File: src/rtl/huff_decoder_if.sv
// Bundles the table-load, bitstream, symbol-stream and status signals of
// huff_decoder so the decoder and its driver share one connection point.
//
//   tbl_we/tbl_idx/tbl_sym/tbl_code/tbl_mask : code table write port
//   start/stop                               : session control pulses
//   bit_in/bit_valid/bit_ready               : serial code-bit handshake
//   sym_out/sym_valid/sym_ready              : decoded symbol handshake
//   sym_count/err/busy                       : status
//
// Modport slave is the decoder's view, master is the driver's view.
interface huff_decoder_if #(
  parameter int MAX_CHAR_LENGTH = 5,
  parameter int CODE_W          = 15,
  parameter int SYM_W           = 7
);
  localparam int IDX_W = (MAX_CHAR_LENGTH > 1) ? $clog2(MAX_CHAR_LENGTH) : 1;

  logic              tbl_we;
  logic [IDX_W-1:0]  tbl_idx;
  logic [SYM_W-1:0]  tbl_sym;
  logic [CODE_W-1:0] tbl_code;
  logic [CODE_W-1:0] tbl_mask;
  logic              start;
  logic              stop;
  logic              bit_in;
  logic              bit_valid;
  logic              bit_ready;
  logic [SYM_W-1:0]  sym_out;
  logic              sym_valid;
  logic              sym_ready;
  logic [7:0]        sym_count;
  logic              err;
  logic              busy;

  modport slave (
    input  tbl_we, tbl_idx, tbl_sym, tbl_code, tbl_mask,
    input  start, stop, bit_in, bit_valid, sym_ready,
    output bit_ready, sym_out, sym_valid, sym_count, err, busy
  );

  modport master (
    output tbl_we, tbl_idx, tbl_sym, tbl_code, tbl_mask,
    output start, stop, bit_in, bit_valid, sym_ready,
    input  bit_ready, sym_out, sym_valid, sym_count, err, busy
  );
endinterface

File: src/rtl/huff_decoder.sv
// Serial Huffman decoder. A small code table (symbol, codeword, length mask)
// is loaded while idle; code bits then arrive MSB-first over a valid/ready
// handshake and each completed codeword is emitted as one symbol, held until
// the downstream accepts it.
//
// Ports:
//   clk    : clock
//   reset  : asynchronous active-high reset (clears the table as well)
//   dec    : huff_decoder_if.slave (table port, bit stream, symbol stream,
//            sym_count / err / busy status)
module huff_decoder #(
  parameter int MAX_CHAR_LENGTH = 5,
  parameter int CODE_W          = 15,
  parameter int SYM_W           = 7
) (
  input  logic               clk,
  input  logic               reset,
  huff_decoder_if.slave      dec
);
  localparam int IDX_W = (MAX_CHAR_LENGTH > 1) ? $clog2(MAX_CHAR_LENGTH) : 1;
  localparam int LEN_W = $clog2(CODE_W + 1);

  typedef enum logic [1:0] {S_IDLE, S_DECODE, S_OUT, S_ERR} state_t;

  state_t            state_q, state_d;
  logic [CODE_W-1:0] acc_q, acc_d;
  logic [LEN_W-1:0]  len_q, len_d;
  logic [SYM_W-1:0]  sym_q, sym_d;
  logic              sym_valid_q, sym_valid_d;
  logic [7:0]        cnt_q, cnt_d;
  logic              err_q, err_d;

  logic [SYM_W-1:0]  tbl_sym_q  [MAX_CHAR_LENGTH];
  logic [CODE_W-1:0] tbl_code_q [MAX_CHAR_LENGTH];
  logic [CODE_W-1:0] tbl_mask_q [MAX_CHAR_LENGTH];

  // Candidate accumulator/length if a bit is accepted this cycle.
  logic [CODE_W-1:0] acc_n;
  logic [LEN_W-1:0]  len_n;
  logic [CODE_W-1:0] len_mask;
  logic              hit;
  logic [IDX_W-1:0]  hit_idx;
  logic              bit_acc;
  logic              tbl_wr;

  assign acc_n    = (acc_q << 1) | CODE_W'(dec.bit_in);
  assign len_n    = len_q + LEN_W'(1);
  // (1<<len)-1 in CODE_W bits; len_n is never 0, so an invalid entry
  // (mask 0) can never compare equal.
  assign len_mask = (CODE_W'(1) << len_n) - CODE_W'(1);

  assign bit_acc  = (state_q == S_DECODE) && dec.bit_valid;
  assign tbl_wr   = (state_q == S_IDLE) && dec.tbl_we;

  // Scan from the top down so the lowest matching index is the one kept.
  always_comb begin
    hit     = 1'b0;
    hit_idx = '0;
    for (int k = MAX_CHAR_LENGTH - 1; k >= 0; k--) begin
      if ((tbl_mask_q[k] == len_mask) && (tbl_code_q[k] == acc_n)) begin
        hit     = 1'b1;
        hit_idx = IDX_W'(k);
      end
    end
  end

  always_comb begin
    state_d     = state_q;
    acc_d       = acc_q;
    len_d       = len_q;
    sym_d       = sym_q;
    sym_valid_d = sym_valid_q;
    cnt_d       = cnt_q;
    err_d       = err_q;

    unique case (state_q)
      S_IDLE: begin
        if (dec.start) begin
          state_d = S_DECODE;
          acc_d   = '0;
          len_d   = '0;
          cnt_d   = '0;
          err_d   = 1'b0;
        end
      end

      S_DECODE: begin
        if (bit_acc) begin
          // A bit arriving alongside stop wins; stop is re-examined next cycle.
          if (hit) begin
            sym_d       = tbl_sym_q[hit_idx];
            sym_valid_d = 1'b1;
            acc_d       = '0;
            len_d       = '0;
            state_d     = S_OUT;
          end else if (len_n == LEN_W'(CODE_W)) begin
            err_d   = 1'b1;
            state_d = S_ERR;
          end else begin
            acc_d = acc_n;
            len_d = len_n;
          end
        end else if (dec.stop) begin
          if (len_q == '0) begin
            state_d = S_IDLE;
          end else begin
            err_d   = 1'b1;
            state_d = S_ERR;
          end
        end
      end

      S_OUT: begin
        if (dec.sym_ready) begin
          sym_valid_d = 1'b0;
          cnt_d       = cnt_q + 8'd1;
          state_d     = S_DECODE;
        end
      end

      S_ERR: begin
        if (dec.start) begin
          state_d = S_DECODE;
          acc_d   = '0;
          len_d   = '0;
          cnt_d   = '0;
          err_d   = 1'b0;
        end else if (dec.stop) begin
          state_d = S_IDLE;
        end
      end

      default: state_d = S_IDLE;
    endcase
  end

  always_ff @(posedge clk or posedge reset) begin
    if (reset) begin
      state_q     <= S_IDLE;
      acc_q       <= '0;
      len_q       <= '0;
      sym_q       <= '0;
      sym_valid_q <= 1'b0;
      cnt_q       <= '0;
      err_q       <= 1'b0;
    end else begin
      state_q     <= state_d;
      acc_q       <= acc_d;
      len_q       <= len_d;
      sym_q       <= sym_d;
      sym_valid_q <= sym_valid_d;
      cnt_q       <= cnt_d;
      err_q       <= err_d;
    end
  end

  // Code table; out-of-range indices are dropped.
  always_ff @(posedge clk or posedge reset) begin
    if (reset) begin
      for (int k = 0; k < MAX_CHAR_LENGTH; k++) begin
        tbl_sym_q[k]  <= '0;
        tbl_code_q[k] <= '0;
        tbl_mask_q[k] <= '0;
      end
    end else if (tbl_wr) begin
      for (int k = 0; k < MAX_CHAR_LENGTH; k++) begin
        if (dec.tbl_idx == IDX_W'(k)) begin
          tbl_sym_q[k]  <= dec.tbl_sym;
          tbl_code_q[k] <= dec.tbl_code;
          tbl_mask_q[k] <= dec.tbl_mask;
        end
      end
    end
  end

  assign dec.bit_ready = (state_q == S_DECODE);
  assign dec.sym_out   = sym_q;
  assign dec.sym_valid = sym_valid_q;
  assign dec.sym_count = cnt_q;
  assign dec.err       = err_q;
  assign dec.busy      = (state_q != S_IDLE);
endmodule

File: src/flat_wrapper.sv
// flat-port wrapper written by rule: the top's interface ports become plain ports
module huff_decoder_flat 
#(
  parameter int MAX_CHAR_LENGTH = 5,
  parameter int CODE_W          = 15,
  parameter int SYM_W           = 7
)
  (clk, reset, dec_tbl_we, dec_tbl_idx, dec_tbl_sym, dec_tbl_code, dec_tbl_mask, dec_start, dec_stop, dec_bit_in, dec_bit_valid, dec_sym_ready, dec_bit_ready, dec_sym_out, dec_sym_valid, dec_sym_count, dec_err, dec_busy);
  huff_decoder_if #(.MAX_CHAR_LENGTH(MAX_CHAR_LENGTH), .CODE_W(CODE_W), .SYM_W(SYM_W)) dec_i ();
  input  logic clk;
  input  logic reset;
  input wire logic [$bits(dec_i.tbl_we)-1:0] dec_tbl_we;
  input wire logic [$bits(dec_i.tbl_idx)-1:0] dec_tbl_idx;
  input wire logic [$bits(dec_i.tbl_sym)-1:0] dec_tbl_sym;
  input wire logic [$bits(dec_i.tbl_code)-1:0] dec_tbl_code;
  input wire logic [$bits(dec_i.tbl_mask)-1:0] dec_tbl_mask;
  input wire logic [$bits(dec_i.start)-1:0] dec_start;
  input wire logic [$bits(dec_i.stop)-1:0] dec_stop;
  input wire logic [$bits(dec_i.bit_in)-1:0] dec_bit_in;
  input wire logic [$bits(dec_i.bit_valid)-1:0] dec_bit_valid;
  input wire logic [$bits(dec_i.sym_ready)-1:0] dec_sym_ready;
  output wire logic [$bits(dec_i.bit_ready)-1:0] dec_bit_ready;
  output wire logic [$bits(dec_i.sym_out)-1:0] dec_sym_out;
  output wire logic [$bits(dec_i.sym_valid)-1:0] dec_sym_valid;
  output wire logic [$bits(dec_i.sym_count)-1:0] dec_sym_count;
  output wire logic [$bits(dec_i.err)-1:0] dec_err;
  output wire logic [$bits(dec_i.busy)-1:0] dec_busy;
  assign dec_i.tbl_we = dec_tbl_we;
  assign dec_i.tbl_idx = dec_tbl_idx;
  assign dec_i.tbl_sym = dec_tbl_sym;
  assign dec_i.tbl_code = dec_tbl_code;
  assign dec_i.tbl_mask = dec_tbl_mask;
  assign dec_i.start = dec_start;
  assign dec_i.stop = dec_stop;
  assign dec_i.bit_in = dec_bit_in;
  assign dec_i.bit_valid = dec_bit_valid;
  assign dec_i.sym_ready = dec_sym_ready;
  assign dec_bit_ready = dec_i.bit_ready;
  assign dec_sym_out = dec_i.sym_out;
  assign dec_sym_valid = dec_i.sym_valid;
  assign dec_sym_count = dec_i.sym_count;
  assign dec_err = dec_i.err;
  assign dec_busy = dec_i.busy;
  huff_decoder #(.MAX_CHAR_LENGTH(MAX_CHAR_LENGTH), .CODE_W(CODE_W), .SYM_W(SYM_W)) u_core (.clk(clk), .reset(reset), .dec(dec_i));
endmodule
File: config.mk
export PLATFORM = asap7
export DESIGN_NAME = huff_decoder_flat
export DESIGN_NICKNAME = d
export VERILOG_FILES = /design/src/rtl/huff_decoder_if.sv /design/src/rtl/huff_decoder.sv /design/src/flat_wrapper.sv
export SDC_FILE = /design/constraint.sdc
export NUM_CORES = 1
export LEC_CHECK = 0
export BUFFER_PORTS_ARGS = -buffer_cell BUFx2_ASAP7_75t_R
export CAP_MARGIN = 5
export CORE_MARGIN = 1
export CORE_UTILIZATION = 55
export CORNER = BC
export DETAILED_ROUTE_END_ITERATION = 6
export GPL_TIMING_DRIVEN = 0
export PLACE_DENSITY = 0.77
export SYNTH_ARGS = -nofsm -noshare
export SYNTH_HDL_FRONTEND = slang
export SYNTH_SLANG_ARGS = --single-unit
export TNS_END_PERCENT = 1
File: constraint.sdc
# times in ps, capacitances in fF
create_clock -name clk -period 570 [get_ports clk]
set_input_delay 171 -clock clk [delete_from_list [all_inputs] [get_ports clk]]
set_output_delay 171 -clock clk [all_outputs]
set_load 10 [all_outputs]
# After elaboration in Yosys (flattened, before gate mapping)

Index checks and enable logic that the tools add are counted.

Flip-flop bits (word level): 222
Output and inout bits: 19
Bits of input ports: 48

Eq/ne operators: 30
Mux-type cells: 47
Shift-type cells: 1
$add $sub $neg: 3
Bitwise gates (word level): 2
Reduce and logical (&&, ||, !) cells: 26
$lt $le $gt $ge: 1

Operators by type and width:

| cell                    | count |
|---|---|
| $eq A15 B15 Y1          | 10 |
| $mux W14                | 4 |
| $pmux W14 S2            | 1 |
| $bmux W7 S3             | 1 |
| $mux W2                 | 9 |
| $mux W4                 | 4 |
| $mux W8                 | 2 |
| $pmux W8 S2             | 1 |
| $mux W3                 | 5 |
| $or A15 B1 Y15          | 1 |
| $shl A1 B4 Y15 const A  | 1 |
| $sub A15 B2 Y15 const B | 1 |
| $mux W1                 | 14 |
| $mux W7                 | 2 |
| $reduce_and A2 Y1       | 5 |
| $ne A3 B2 Y1 const B    | 3 |
| $ne A3 B3 Y1 const B    | 3 |
| $add A8 B1 Y8 const B   | 1 |
| $pmux W2 S4             | 1 |
| $pmux W4 S2             | 1 |
| $reduce_and A4 Y1       | 2 |
| $reduce_bool A2 Y1      | 4 |
| $logic_and A1 B1 Y1     | 7 |
| $eq A3 B2 Y1 const B    | 2 |
| 19 further kinds        | 25 |

# Longest topological paths before layout

Gate-level depths: netlist (run 1).

Depth after elaboration: 14
Mapped depth: 14

# Worst setup path before layout (run 1)

Ideal clock, no wire load.

Path kind: input port to flip-flop
Start point: in dec_bit_in
End point: reg u_core.sym_q[6], in the netlist u_core.dec.sym_out[6]
Data required time: 555.0 ps
Library setup time: 15.0 ps
Arrival: 395.8 ps
Stages: 11
Slack: 159.2 ps
Buffers on the path: 2
Cell sequence: BUFx2 XOR2x2 AND4x1 OA211x2 AND3x1 AND4x1 AOI221x1 AO31x2 BUFx3 AO221x1 OAI21x1

Word-level cells in the longest chain between the ends: 12
Elaborated cells on any way between the ends: 26
Those cells by class: eq/ne: 5; mux: 13; bitwise: 2; reduce/logical: 6

RTL lines:

| item                                       | line                | RTL |
|---|---|---|
| start, declared                            | flat_wrapper.sv:19  | `input wire logic [$bits(dec_i.bit_in)-1:0] dec_bit_in;` |
| $or A15 B1 Y15 *                           | huff_decoder.sv:46  | `assign acc_n = (acc_q << 1) \| CODE_W'(dec.bit_in);` |
| $eq A15 B15 Y1                             | huff_decoder.sv:60  | `if ((tbl_mask_q[k] == len_mask) && (tbl_code_q[k] == acc_n)) begin` |
| $logic_and A1 B1 Y1                        | huff_decoder.sv:60  |  |
| $mux W3 (5 in a row)                       | huff_decoder.sv:60  |  |
| $not A3 Y4 (not written as such)           | huff_decoder.sv:91  | `sym_d = tbl_sym_q[hit_idx];` |
| $bmux W7 S3                                | huff_decoder.sv:91  |  |
| $mux W7 (not written as such) (2 in a row) | huff_decoder.sv:91  |  |
| end signal, assigned                       | huff_decoder.sv:150 | `sym_q <= sym_d;` |
| end, declared                              | huff_decoder.sv:28  | `logic [SYM_W-1:0] sym_q, sym_d;` |

Mark *: on every way between the ends. The rest lies on a longest branch, timed or not. The select of a mux whose other input is x is not followed.
A chain may end at the register's enable or synchronous reset.

# Worst setup path after layout (run 1)

Start point: reg u_core.state_q[0]
End point: out dec_bit_ready

Word-level cells in the longest chain between the ends: 1

RTL lines:

| item                   | line                | RTL |
|---|---|---|
| start, declared        | huff_decoder.sv:25  | `state_t state_q, state_d;` |
| start signal, assigned | huff_decoder.sv:147 | `state_q <= state_d;` |
| $eq A2 B1 Y1           | huff_decoder.sv:176 | `assign dec.bit_ready = (state_q == S_DECODE);` |
| end, declared          | flat_wrapper.sv:22  | `output wire logic [$bits(dec_i.bit_ready)-1:0] dec_bit_ready;` |

Every way passes these cells.

==> impl_results.md, run 1 <==
- Crit Reg-Reg Startpoint: u_core.len_q[1]$_DFFE_PP0P_
- # nets final: 1778
- Least-Margin Pin Slew: 168 ps
- Row cnt: 71
- Final core occ: 62.9%
- Lkg Pwr: 134 nW
- Reg2Reg Depth: 13
- Clk buf depth: 3
- Reg2reg end: u_core.acc_q[12]$_DFFE_PP0P_
- IO Pins: 67
- Most frequent cells in the layout: 227 x NAND2x1, 224 x OA21x2, 222 x DFFASRHQNx1, 222 x TIEHIx1, 154 x BUFx2
- Core box area: 371 sq um
- Clk_skew: 5.89 ps
- Die H: 21.4 microns
- Cts bufs inserted: 26
- DR iter-0 viols: 610
- Commonest non-fill, non-tap cell in the layout: NAND2x1
- Mapped Cells: 1414
- CTS root buffer: BUFx4
- Fin Setup TNS: 0 ps
- Dominant synthesized flop cell: DFFASRHQNx1
- Post_cts resized: 0
- Wire per inst: 2.92 microns
- Hold Startpoint: u_core.dec.sym_valid$_DFFE_PP0P_
- Final HPWL DP: 4.14 mm
- PnR Total Power: 3.26 mW
- Starting Density: 55.8%
- Maximum fanout along the worst path: 10
- Share of cells above drive strength 1: 36.8%
- Asr flop ratio synth: 100%
- Startpoint Class: flop
- Critical path cell sequence: BUFx2, INVx1, NAND2x1, INVx1, BUFx2
- Crit path max-delay cell type: DFFASRHQNx1
- Minimum clock period: 401 ps
- Yosys warns: 1
- Port bufs: 65
- CTS Sinks: 222
- Total detailed-routing wirelength: 5.53 mm
- Post-CTS setup buffers: 0
- Clock share of power: 15.2%
- Final GP Congestion: 0.698
- Worst hold path type: flop to flop
- Syn avg cell area: 0.146 sq um
- RSZ-0062 raised after global routing: false
- CTS H-tree lvls: 1
- Post-synth cell types: 49
- Status: complete, no violations
- Max-slew violations: 0
- P_sw: 1.21 mW
- M2 usage: 31.3%
- Die area: 458 sq um
- CTS tree: done
- Mapped Area: 207 sq um
- Worst-case hold path end point: u_core.dec.sym_valid$_DFFE_PP0P_
- Final hold violations: 0
- Area grow syn2layout: 12.6%
- Max-cap viol count: 0
- Antenna Violating Nets Remaining: 0
- PD cells: 14000 mW/mm^2
- GRT Util Overall: 14.2%
- Total gr overflow: 0
- Die Wd: 21.4 microns
- M3 GRT Util: 30.2%
- First-pass GRT wire length: 7.99 mm
- Seq/Total Area, Yosys: 40.7%
- FMAX: 2500 MHz
- Busiest grt layer: M2
- Cell family with most CP delay: buffers and inverters
- Initial DRT Pass Iterations: 4
- Internal power: 2.05 mW
- Post-CTS Hold Fix Bufs: 0
- Vias in the first global route: 13600
- N_diodes: 0
- Worst EP arrival: 230 ps
- Crit path required time: 399 ps
- Crit. End Element: primary output
- Clk pin slew, worst setup/hold paths: 12 ps
- Max incr delay on CP: 38 ps
- Hold Path Stages: 1
- VDD IR max: 3460 uV
- Worst setup path class: flop to primary output
- M4 Track Usage GR: 4.31%
- Sequential power share: 37.0%
- Clock latency on the worst-skew pair: 78 ps
- Period utilisation layout: 70.3%
- Fillers: 1943
- Rel. slew slack: 47.6%
- Combinational Power Share: 47.9%
- Vias: 15700
- Seq cells post-synth: 222
- Critical path buffers and inverters: 4
- Sw Share: 37.2%
- DRC Markers: 0
- Final setup viols: 0
- Largest net degree at the start of global routing: 80
- Reg2reg setup slack: 183 ps
- Vias per inst: 8.30
-- per-layer routing --
metal,vias to the layer above,wire (microns)
M3,1354,2780
M2,8728,1720
M6,2,7
M5,14,217
M1,5384,-
M4,209,798
M7,-,2
-- metrics by stage --
| step | hold WS (ps) | area, sq um | setup slack (ps) | instances |
|---|---|---|---|---|
| 6_report | 41.1 | 233 | 169 | 1891 |
| 4_1_cts | 41.2 | 233 | 168 | 1891 |
| 2_1_floorplan | 39.0 | 217 | 159 | 1635 |
| 3_3_place_gp | 40.8 | 225 | 99.8 | 1842 |
| 5_1_grt | 42.7 | 233 | 160 | 1891 |
| 3_5_place_dp | 40.5 | 226 | 120 | 1844 |
-- state kept, by name, indices dropped and copies added (netlist names) --
register,count
u_core.tbl_code_q,75
u_core.tbl_mask_q,75
u_core.tbl_sym_q,35
u_core.acc_q,14
u_core.dec.sym_count,8
u_core.dec.sym_out,7
u_core.len_q,4
u_core.state_q,2
u_core.dec.err,1
u_core.dec.sym_valid,1
-- synthesized netlist by cell type (11+ instances only) --
master         n  share of area, %
NAND2x1      227               9.6
OA21x2       224                11
DFFASRHQNx1  222                41
INVx1         77               1.6
BUFx2         76               2.7
XNOR2x2       72               5.6
AND3x1        48               2.0
AND4x1        45               2.2
AND2x2        42               1.8
AO21x1        39               1.6
OR3x1         38               1.6
OA211x2       28               1.6
AND5x1        26               1.5
XOR2x2        22               1.7
NOR2x1        20              0.85
OR4x1         20              0.99
OAI21x1       19               1.1
AOI21x1       14              0.79
OAI22x1       14              0.99
OR2x2         14              0.59
AO221x1       13              0.92
AO32x1        13              0.73
BUFx3         12              0.51
AO31x2        11               1.2
-- power groups by stage --
| stage | clock [mW] | sequential [mW] | combinational, mW |
|---|---|---|---|
| after floorplan | 0 | 1.17 | 1.36 |
| after global placement | 0 | 1.22 | 1.52 |
| after detailed placement | 0 | 1.21 | 1.53 |
| after CTS | 0.495 | 1.20 | 1.54 |
| after global routing | 0.514 | 1.22 | 1.60 |
| final | 0.495 | 1.21 | 1.56 |
-- worst max-delay path by stage --
stage                                   from                           endpoint  slack [ps]  cells past startpoint
2_1_floorplan                     dec_bit_in  u_core.dec.sym_out[6]$_DFFE_PP0P_         159                     11
3_5_place_dp                      dec_bit_in       u_core.acc_q[12]$_DFFE_PP0P_         120                     12
6_report       u_core.state_q[0]$_DFFE_PP0P_                      dec_bit_ready         169                      5
4_1_cts        u_core.state_q[0]$_DFFE_PP0P_                      dec_bit_ready         168                      5
3_3_place_gp                           reset  u_core.tbl_mask_q[22]$_DFFE_PP0P_         100                      2
5_1_grt        u_core.state_q[0]$_DFFE_PP0P_                      dec_bit_ready         160                      5
-- area by class of cell --
cell class	instances	area, sq um	share of cell area (%)
Timing Repair Buffer	67	5.38	2.31
Tie cell	222	9.71	4.17
Clock inverter	2	0.437	0.188
Inverter	78	3.48	1.50
Multi-Input combinational cell	1016	111	47.7
Clock buffer	45	6.39	2.74
Sequential cell	222	84.2	36.1
Buffer	97	8.05	3.46
Tap cell	142	4.14	1.78
-- cells by family after synthesis --
family                     share of synthesized area, %
other                                            0.0211
AOI/OAI and AO/OA                                  23.0
and+or+nand+nor                                    23.0
adders and majority gates                        0.0634
DFF                                                40.7
buffers and inverters                              5.55
xor gates and xnor gates                           7.63
(Power assumes the default switching activity.)
==> run 2: changes to the inputs <==
- PLACE_DENSITY: 0.77 -> 0.74
- clock period: 570 -> 411 ps (I/O delays scaled with it)
==> run 2 against run 1 <==
  * Register-to-register slack worse by 160 ps
  * Worst hold slack better by 0.80 ps
  * Combinational power up 39%
  * Non-clock buffer count unchanged
  * Sequential power up 38%
  * Highest routed layer unchanged
==> impl_results.md, run 2 (synthesized netlist as in run 1, its figures left out) <==
- DR iter-0 viols: 437 (-28%)
- Vias: 15700 (-0.096%)
- Max-cap viol count: 0 (unchanged)
- # nets final: 1779 (+0.056%)
- DRC Markers: 0 (unchanged)
- Die area: 458 sq um (unchanged)
- Starting Density: 55.8% (unchanged)
- Minimum clock period: 390 ps
- M2 usage: 31.4% (+0.058 points)
- Row cnt: 71 (unchanged)
- M3 GRT Util: 30.5% (+0.33 points)
- PnR Total Power: 4.64 mW (+42%)
- Die Wd: 21.4 microns (unchanged)
- Final HPWL DP: 4.21 mm (+1.6%)
- Port bufs: 65 (unchanged)
- Cts bufs inserted: 27 (+3.8%)
- Total gr overflow: 0 (unchanged)
- First-pass GRT wire length: 8.13 mm (+1.7%)
- Final setup viols: 0 (unchanged)
- Initial DRT Pass Iterations: 4 (unchanged)
- Crit path required time: 471 ps (+72 ps)
- Reg2Reg Depth: 13 (unchanged)
- Hold Path Stages: 1 (unchanged)
- Maximum fanout along the worst path: 10 (unchanged)
- Biggest regs: u_core.tbl_code_q x75, u_core.tbl_mask_q x75, u_core.tbl_sym_q x35
- Post-CTS Hold Fix Bufs: 0 (unchanged)
- CTS H-tree lvls: 1 (unchanged)
- FMAX: 2560 MHz
- IO Pins: 67 (unchanged)
- N_diodes: 0 (unchanged)
- Final core occ: 63.2% (+0.31 points)
- Max-slew violations: 0 (unchanged)
- Wire per inst: 2.96 microns (+1.2%)
- Placed cells: 1844 (unchanged)
- M4 Track Usage GR: 4.66% (+0.35 points)
- Commonest non-fill, non-tap cell in the layout: NAND2x1
- CTS Sinks: 222 (unchanged)
- Clk pin slew, worst setup/hold paths: 12 ps (about the same)
- CTS root buffer: BUFx4
- Startpoint Class: flop
- Area grow syn2layout: 13.2%
- Post_cts resized: 0 (unchanged)
- Status: complete, no violations
- Total detailed-routing wirelength: 5.60 mm (+1.3%)
- Share of cells above drive strength 1: 36.9% (+0.072 points)
- Crit. End Element: flop
- Final hold violations: 0 (unchanged)
- Clock latency on the worst-skew pair: 78 ps (about the same)
- Worst setup path class: flop to flop
- Vias per inst: 8.28 (-0.20%)
- Non-filler instance count after layout: 1893 (+0.11%)
- Most frequent cells in the layout: 227 x NAND2x1, 224 x OA21x2, 222 x DFFASRHQNx1, 222 x TIEHIx1, 148 x BUFx2
- Fin Setup TNS: 0 ps (unchanged)
- Worst hold path type: flop to flop
- Post-place instance area: 226 sq um (unchanged)
- Vias in the first global route: 13900 (+2.4%)
- Critical path cell sequence: BUFx3, BUFx6f, BUFx3, AO21x1, OA21x2, OR4x1, AND4x1, NAND2x1, AND3x1, BUFx4f, NAND2x2, BUFx4f, OAI22x1
- Clk_skew: 7.01 ps (+1.13 ps)
- Busiest grt layer: M2
- Crit path max-delay cell type: DFFASRHQNx1
- Core box area: 371 sq um (unchanged)
- Clk buf depth: 3 (unchanged)
- Final GP Congestion: 0.709 (+1.6%)
- Worst EP arrival: 450 ps (+220 ps)
- Period utilisation layout: 94.9%
- Least-Margin Pin Slew: 152 ps (-16.0 ps)
- VDD IR max: 5080 uV (+47%)
- RSZ-0062 raised after global routing: false
- GRT Util Overall: 14.5% (+0.24 points)
- Rel. slew slack: 52.6% (+5.0 points)
- Post-route cell area: 234 sq um (+0.50%)
- Max incr delay on CP: 53 ps (+15 ps)
- Largest net degree at the start of global routing: 87 (+8.8%)
- CTS tree: done
- Post-CTS setup buffers: 0 (unchanged)
- Antenna Violating Nets Remaining: 0 (unchanged)
- Fillers: 2013 (+3.6%)
- PD cells: 19800 mW/mm^2 (+42%)
- Die H: 21.4 microns (unchanged)
- Lkg Pwr: 136 nW (+1.1%)
-- run 2: cell types whose count changed in the layout (fill, tap and decap cells not counted) --
cell          change
BUFx12            +6
BUFx2             -6
BUFx8             +3
CKINVDCx6p67      -1
INVx4             -1
INVx6             +1
-- run 2: area by class of cell --
type	instances	area, sq um	share of cell area, %
sequential	222	84.2	35.9
timing repair buffer	67	5.38	2.30
multi-input combinational	1016	111	47.5
inverter	78	3.48	1.49
clock inverter	1	0.117	0.0498
tie	222	9.71	4.15
tap	142	4.14	1.77
buffer	97	8.05	3.44
clock buffer	48	7.87	3.36
-- run 2: metrics by stage --
stage	hold slack (ps)	worst slack, ps
after floorplan	39.0	47.9
after global placement	40.9	-9.68
after detailed placement	41.0	6.97
after CTS	41.7	36.2
after global routing	42.1	18.9
final	41.9	21.0
-- run 2: worst paths after layout --
| path | from | end | slack (ps) |
|---|---|---|---|
| setup / recovery | u_core.len_q[1]$_DFFE_PP0P_ | u_core.acc_q[12]$_DFFE_PP0P_ | 21 |
| hold / removal | u_core.dec.sym_valid$_DFFE_PP0P_ | u_core.dec.sym_valid$_DFFE_PP0P_ | 42 |
| setup reg to reg | u_core.len_q[1]$_DFFE_PP0P_ | u_core.acc_q[12]$_DFFE_PP0P_ | 21 |
| hold reg to reg | u_core.dec.sym_valid$_DFFE_PP0P_ | u_core.dec.sym_valid$_DFFE_PP0P_ | 42 |
| max in group asynchronous | reset | u_core.tbl_mask_q[23]$_DFFE_PP0P_ | 234 |
| min in group asynchronous | reset | u_core.tbl_code_q[60]$_DFFE_PP0P_ | 64 |
-- run 2: per-layer routing --
metal	routed length (microns)	vias to the layer above
M7	6	-
M6	1	2
M5	235	8
M4	790	191
M3	2820	1332
M2	1750	8757
M1	-	5386
-- run 2: critical path: cells and delay by family, from the launching register on --
kind,cells,cell delay (ps)
simple gates,5,134
compound gates,3,50
buf+inv,5,119
flops,1,53
-- run 2: where the power goes --
part	internal, mW	switching (mW)	total (mW)
Combinational	1.16	1.02	2.17
Sequential	1.30	0.372	1.67
Clock	0.495	0.301	0.797
==> run 3: changes to the inputs <==
- RECOVER_POWER: not set -> 100
==> run 3 against run 2 <==
  * The flow now finishes with violations (capacitance limit, slew limit)
  * Clock-buffer cell count is the same
  * Worst hold slack hardly changed
  * Cell area fell by 0.14%
  * Sequential cell count did not move
  * Core utilization fell by 0.090 points
  * Worst setup slack got worse by 2.4 ps
  * Cell count unchanged
  * First-iteration DRC count decreased by 9.8%
  * Clock skew increased by 0.17 ps
  * Highest routed layer unchanged
==> impl_results.md, run 3 (synthesized netlist as in run 1, its figures left out) <==
- Status: finished with violations
- Failing checks: capacitance limit, slew limit
- Final HPWL DP: 4.21 mm (unchanged)
- Clk pin slew, worst setup/hold paths: 12 ps (about the same)
- IO Pins: 67 (unchanged)
- Sequential power share: 36.1% (about the same)
- Worst EP arrival: 452 ps (+2 ps)
- Reg2Reg Depth: 13 (unchanged)
- Post-place instance area: 226 sq um (unchanged)
- Port bufs: 65 (unchanged)
- Combinational Power Share: 46.7% (about the same)
- Clk_skew: 7.18 ps (+0.168 ps)
- Worst hold margin: 41.9 ps (+0.0234 ps)
- Startpoint Class: flop
- Core box area: 371 sq um (unchanged)
- Clock share of power: 17.2% (about the same)
- Die H: 21.4 microns (unchanged)
- Final GP Congestion: 0.709 (unchanged)
- Worst hold path type: flop to flop
- Area grow syn2layout: 13.0%
- Crit path launch: u_core.len_q[1]$_DFFE_PP0P_
- Sw Share: 36.4% (about the same)
- Vias per inst: 8.30 (+0.18%)
- Placed cells: 1844 (unchanged)
- Final setup margin: 18.6 ps (-2.40 ps)
- Starting Density: 55.8% (unchanged)
- N_diodes: 0 (unchanged)
- DR iter-0 viols: 394 (-9.8%)
- Largest net degree at the start of global routing: 87 (unchanged)
- Row cnt: 71 (unchanged)
- Reg2reg end: u_core.acc_q[9]$_DFFE_PP0P_
- DRC Markers: 0 (unchanged)
- CTS H-tree lvls: 1 (unchanged)
- Vias in the first global route: 13900 (unchanged)
- Lkg Pwr: 135 nW (-0.32%)
- Vias: 15700 (+0.18%)
- Max-slew violations: 77 (+77)
- Least-Margin Pin Slew: 489 ps (+337 ps)
- Antenna Violating Nets Remaining: 0 (unchanged)
- Crit. End Element: flop
- Initial DRT Pass Iterations: 5 (+1)
- Max-cap viol count: 1 (+1)
- Post-CTS Hold Fix Bufs: 0 (unchanged)
- Share of cells above drive strength 1: 36.8% (-0.057 points)
- Post_cts resized: 0 (unchanged)
- Final hold violations: 0 (unchanged)
- Final setup viols: 0 (unchanged)
- Total detailed-routing wirelength: 5.60 mm (about the same)
- Total gr overflow: 0 (unchanged)
- Die Wd: 21.4 microns (unchanged)
- Clock latency on the worst-skew pair: 78 ps (about the same)
- Commonest non-fill, non-tap cell in the layout: NAND2x1
- PD cells: 19900 mW/mm^2 (+0.17%)
- Crit path required time: 471 ps (about the same)
- Worst Setup EP: u_core.acc_q[9]$_DFFE_PP0P_
- Biggest regs: u_core.tbl_code_q x75, u_core.tbl_mask_q x75, u_core.tbl_sym_q x35
- RSZ-0062 raised after global routing: false
- Rel. slew slack: -52.7% (-110 points)
- Period utilisation layout: 95.5% (+0.58 points)
- PnR Total Power: 4.65 mW (about the same)
- First-pass GRT wire length: 8.13 mm (unchanged)
- Placement Setup Slack: 6.97 ps (unchanged)
- CTS Sinks: 222 (unchanged)
- Cts bufs inserted: 27 (unchanged)
- GRT Util Overall: 14.5% (unchanged)
- Post-route cell area: 234 sq um (-0.14%)
- # nets final: 1779 (unchanged)
- CTS tree: done
- Post-CTS setup buffers: 0 (unchanged)
- FMAX: 2550 MHz (-0.61%)
- CTS root buffer: BUFx4
- Non-filler instance count after layout: 1893 (unchanged)
- Clk buf depth: 3 (unchanged)
- Internal power: 2.96 mW (about the same)
- VDD IR max: 5090 uV (+0.12%)
- Minimum clock period: 392 ps (+2.40 ps)
- Most frequent cells in the layout: 227 x NAND2x1, 224 x OA21x2, 222 x DFFASRHQNx1, 222 x TIEHIx1, 151 x BUFx2
- Crit Reg-Reg Startpoint: u_core.len_q[1]$_DFFE_PP0P_
- Die area: 458 sq um (unchanged)
- P_sw: 1.69 mW (about the same)
- Final core occ: 63.1% (-0.090 points)
- Fin Setup TNS: 0 ps (unchanged)
- Maximum fanout along the worst path: 10 (unchanged)
- Wire per inst: 2.96 microns (about the same)
- Worst setup path class: flop to flop
- Reg2reg setup slack: 19 ps (-2 ps)
run 3: cell types whose count changed in the layout (fill, tap and decap cells not counted):
cell and delta:
BUFx2 +3, BUFx3 -2, BUFx16f -1, INVx1 +1, INVx5 -1
run 3: layout make-up:
| cell class | count | area [sq um] |
|---|---|---|
| plain buffers | 97 | 8.00 |
| clock buffers | 48 | 7.87 |
| clock inverters | 1 | 0.117 |
| fillers | 2017 | 137 |
| inverters | 78 | 3.43 |
| multi-input cells | 1016 | 111 |
| flip-flops and latches | 222 | 84.2 |
| well taps | 142 | 4.14 |
| tie cells | 222 | 9.71 |
| repair buffers | 67 | 5.15 |
run 3: routing by layer:
metal	share of wire [%]	GRT usage, %	wire length [microns]	vias up
M7	0.11	0.148	6	-
M6	0.089	0	5	2
M5	4.2	4.01	235	8
M4	14	4.66	792	190
M3	50	30.5	2830	1339
M2	31	31.4	1740	8778
M1	-	-	-	5387
run 3: critical path: stages, from the launching register on:
cell	delay, ps
DFFASRHQNx1	53
BUFx2	32
BUFx6f	23
BUFx3	24
AO21x1	19
OA21x2	16
OR4x1	35
AND4x1	20
NAND2x1	34
AND3x1	31
BUFx4f	21
NAND2x2	13
BUFx4f	25
OAI22x1	14
run 3: worst min-delay path by stage:
stage | start | end | slack, ps | cells past startpoint
after floorplan | u_core.dec.sym_valid$_DFFE_PP0P_ | u_core.dec.sym_valid$_DFFE_PP0P_ | 39 | 1
after global placement | u_core.dec.sym_valid$_DFFE_PP0P_ | u_core.dec.sym_valid$_DFFE_PP0P_ | 41 | 1
after detailed placement | u_core.dec.sym_valid$_DFFE_PP0P_ | u_core.dec.sym_valid$_DFFE_PP0P_ | 41 | 1
after CTS | u_core.dec.sym_valid$_DFFE_PP0P_ | u_core.dec.sym_valid$_DFFE_PP0P_ | 42 | 1
after global routing | u_core.dec.sym_valid$_DFFE_PP0P_ | u_core.dec.sym_valid$_DFFE_PP0P_ | 42 | 1
final | u_core.dec.sym_valid$_DFFE_PP0P_ | u_core.dec.sym_valid$_DFFE_PP0P_ | 42 | 1
run 3: power groups by stage:
stage	sequential [mW]	clock (mW)	combinational (mW)
final	1.68	0.797	2.17
after global routing	1.69	0.828	2.22
after CTS	1.67	0.799	2.14
after detailed placement	1.68	0	2.13
after global placement	1.69	0	2.11
after floorplan	1.63	0	1.88
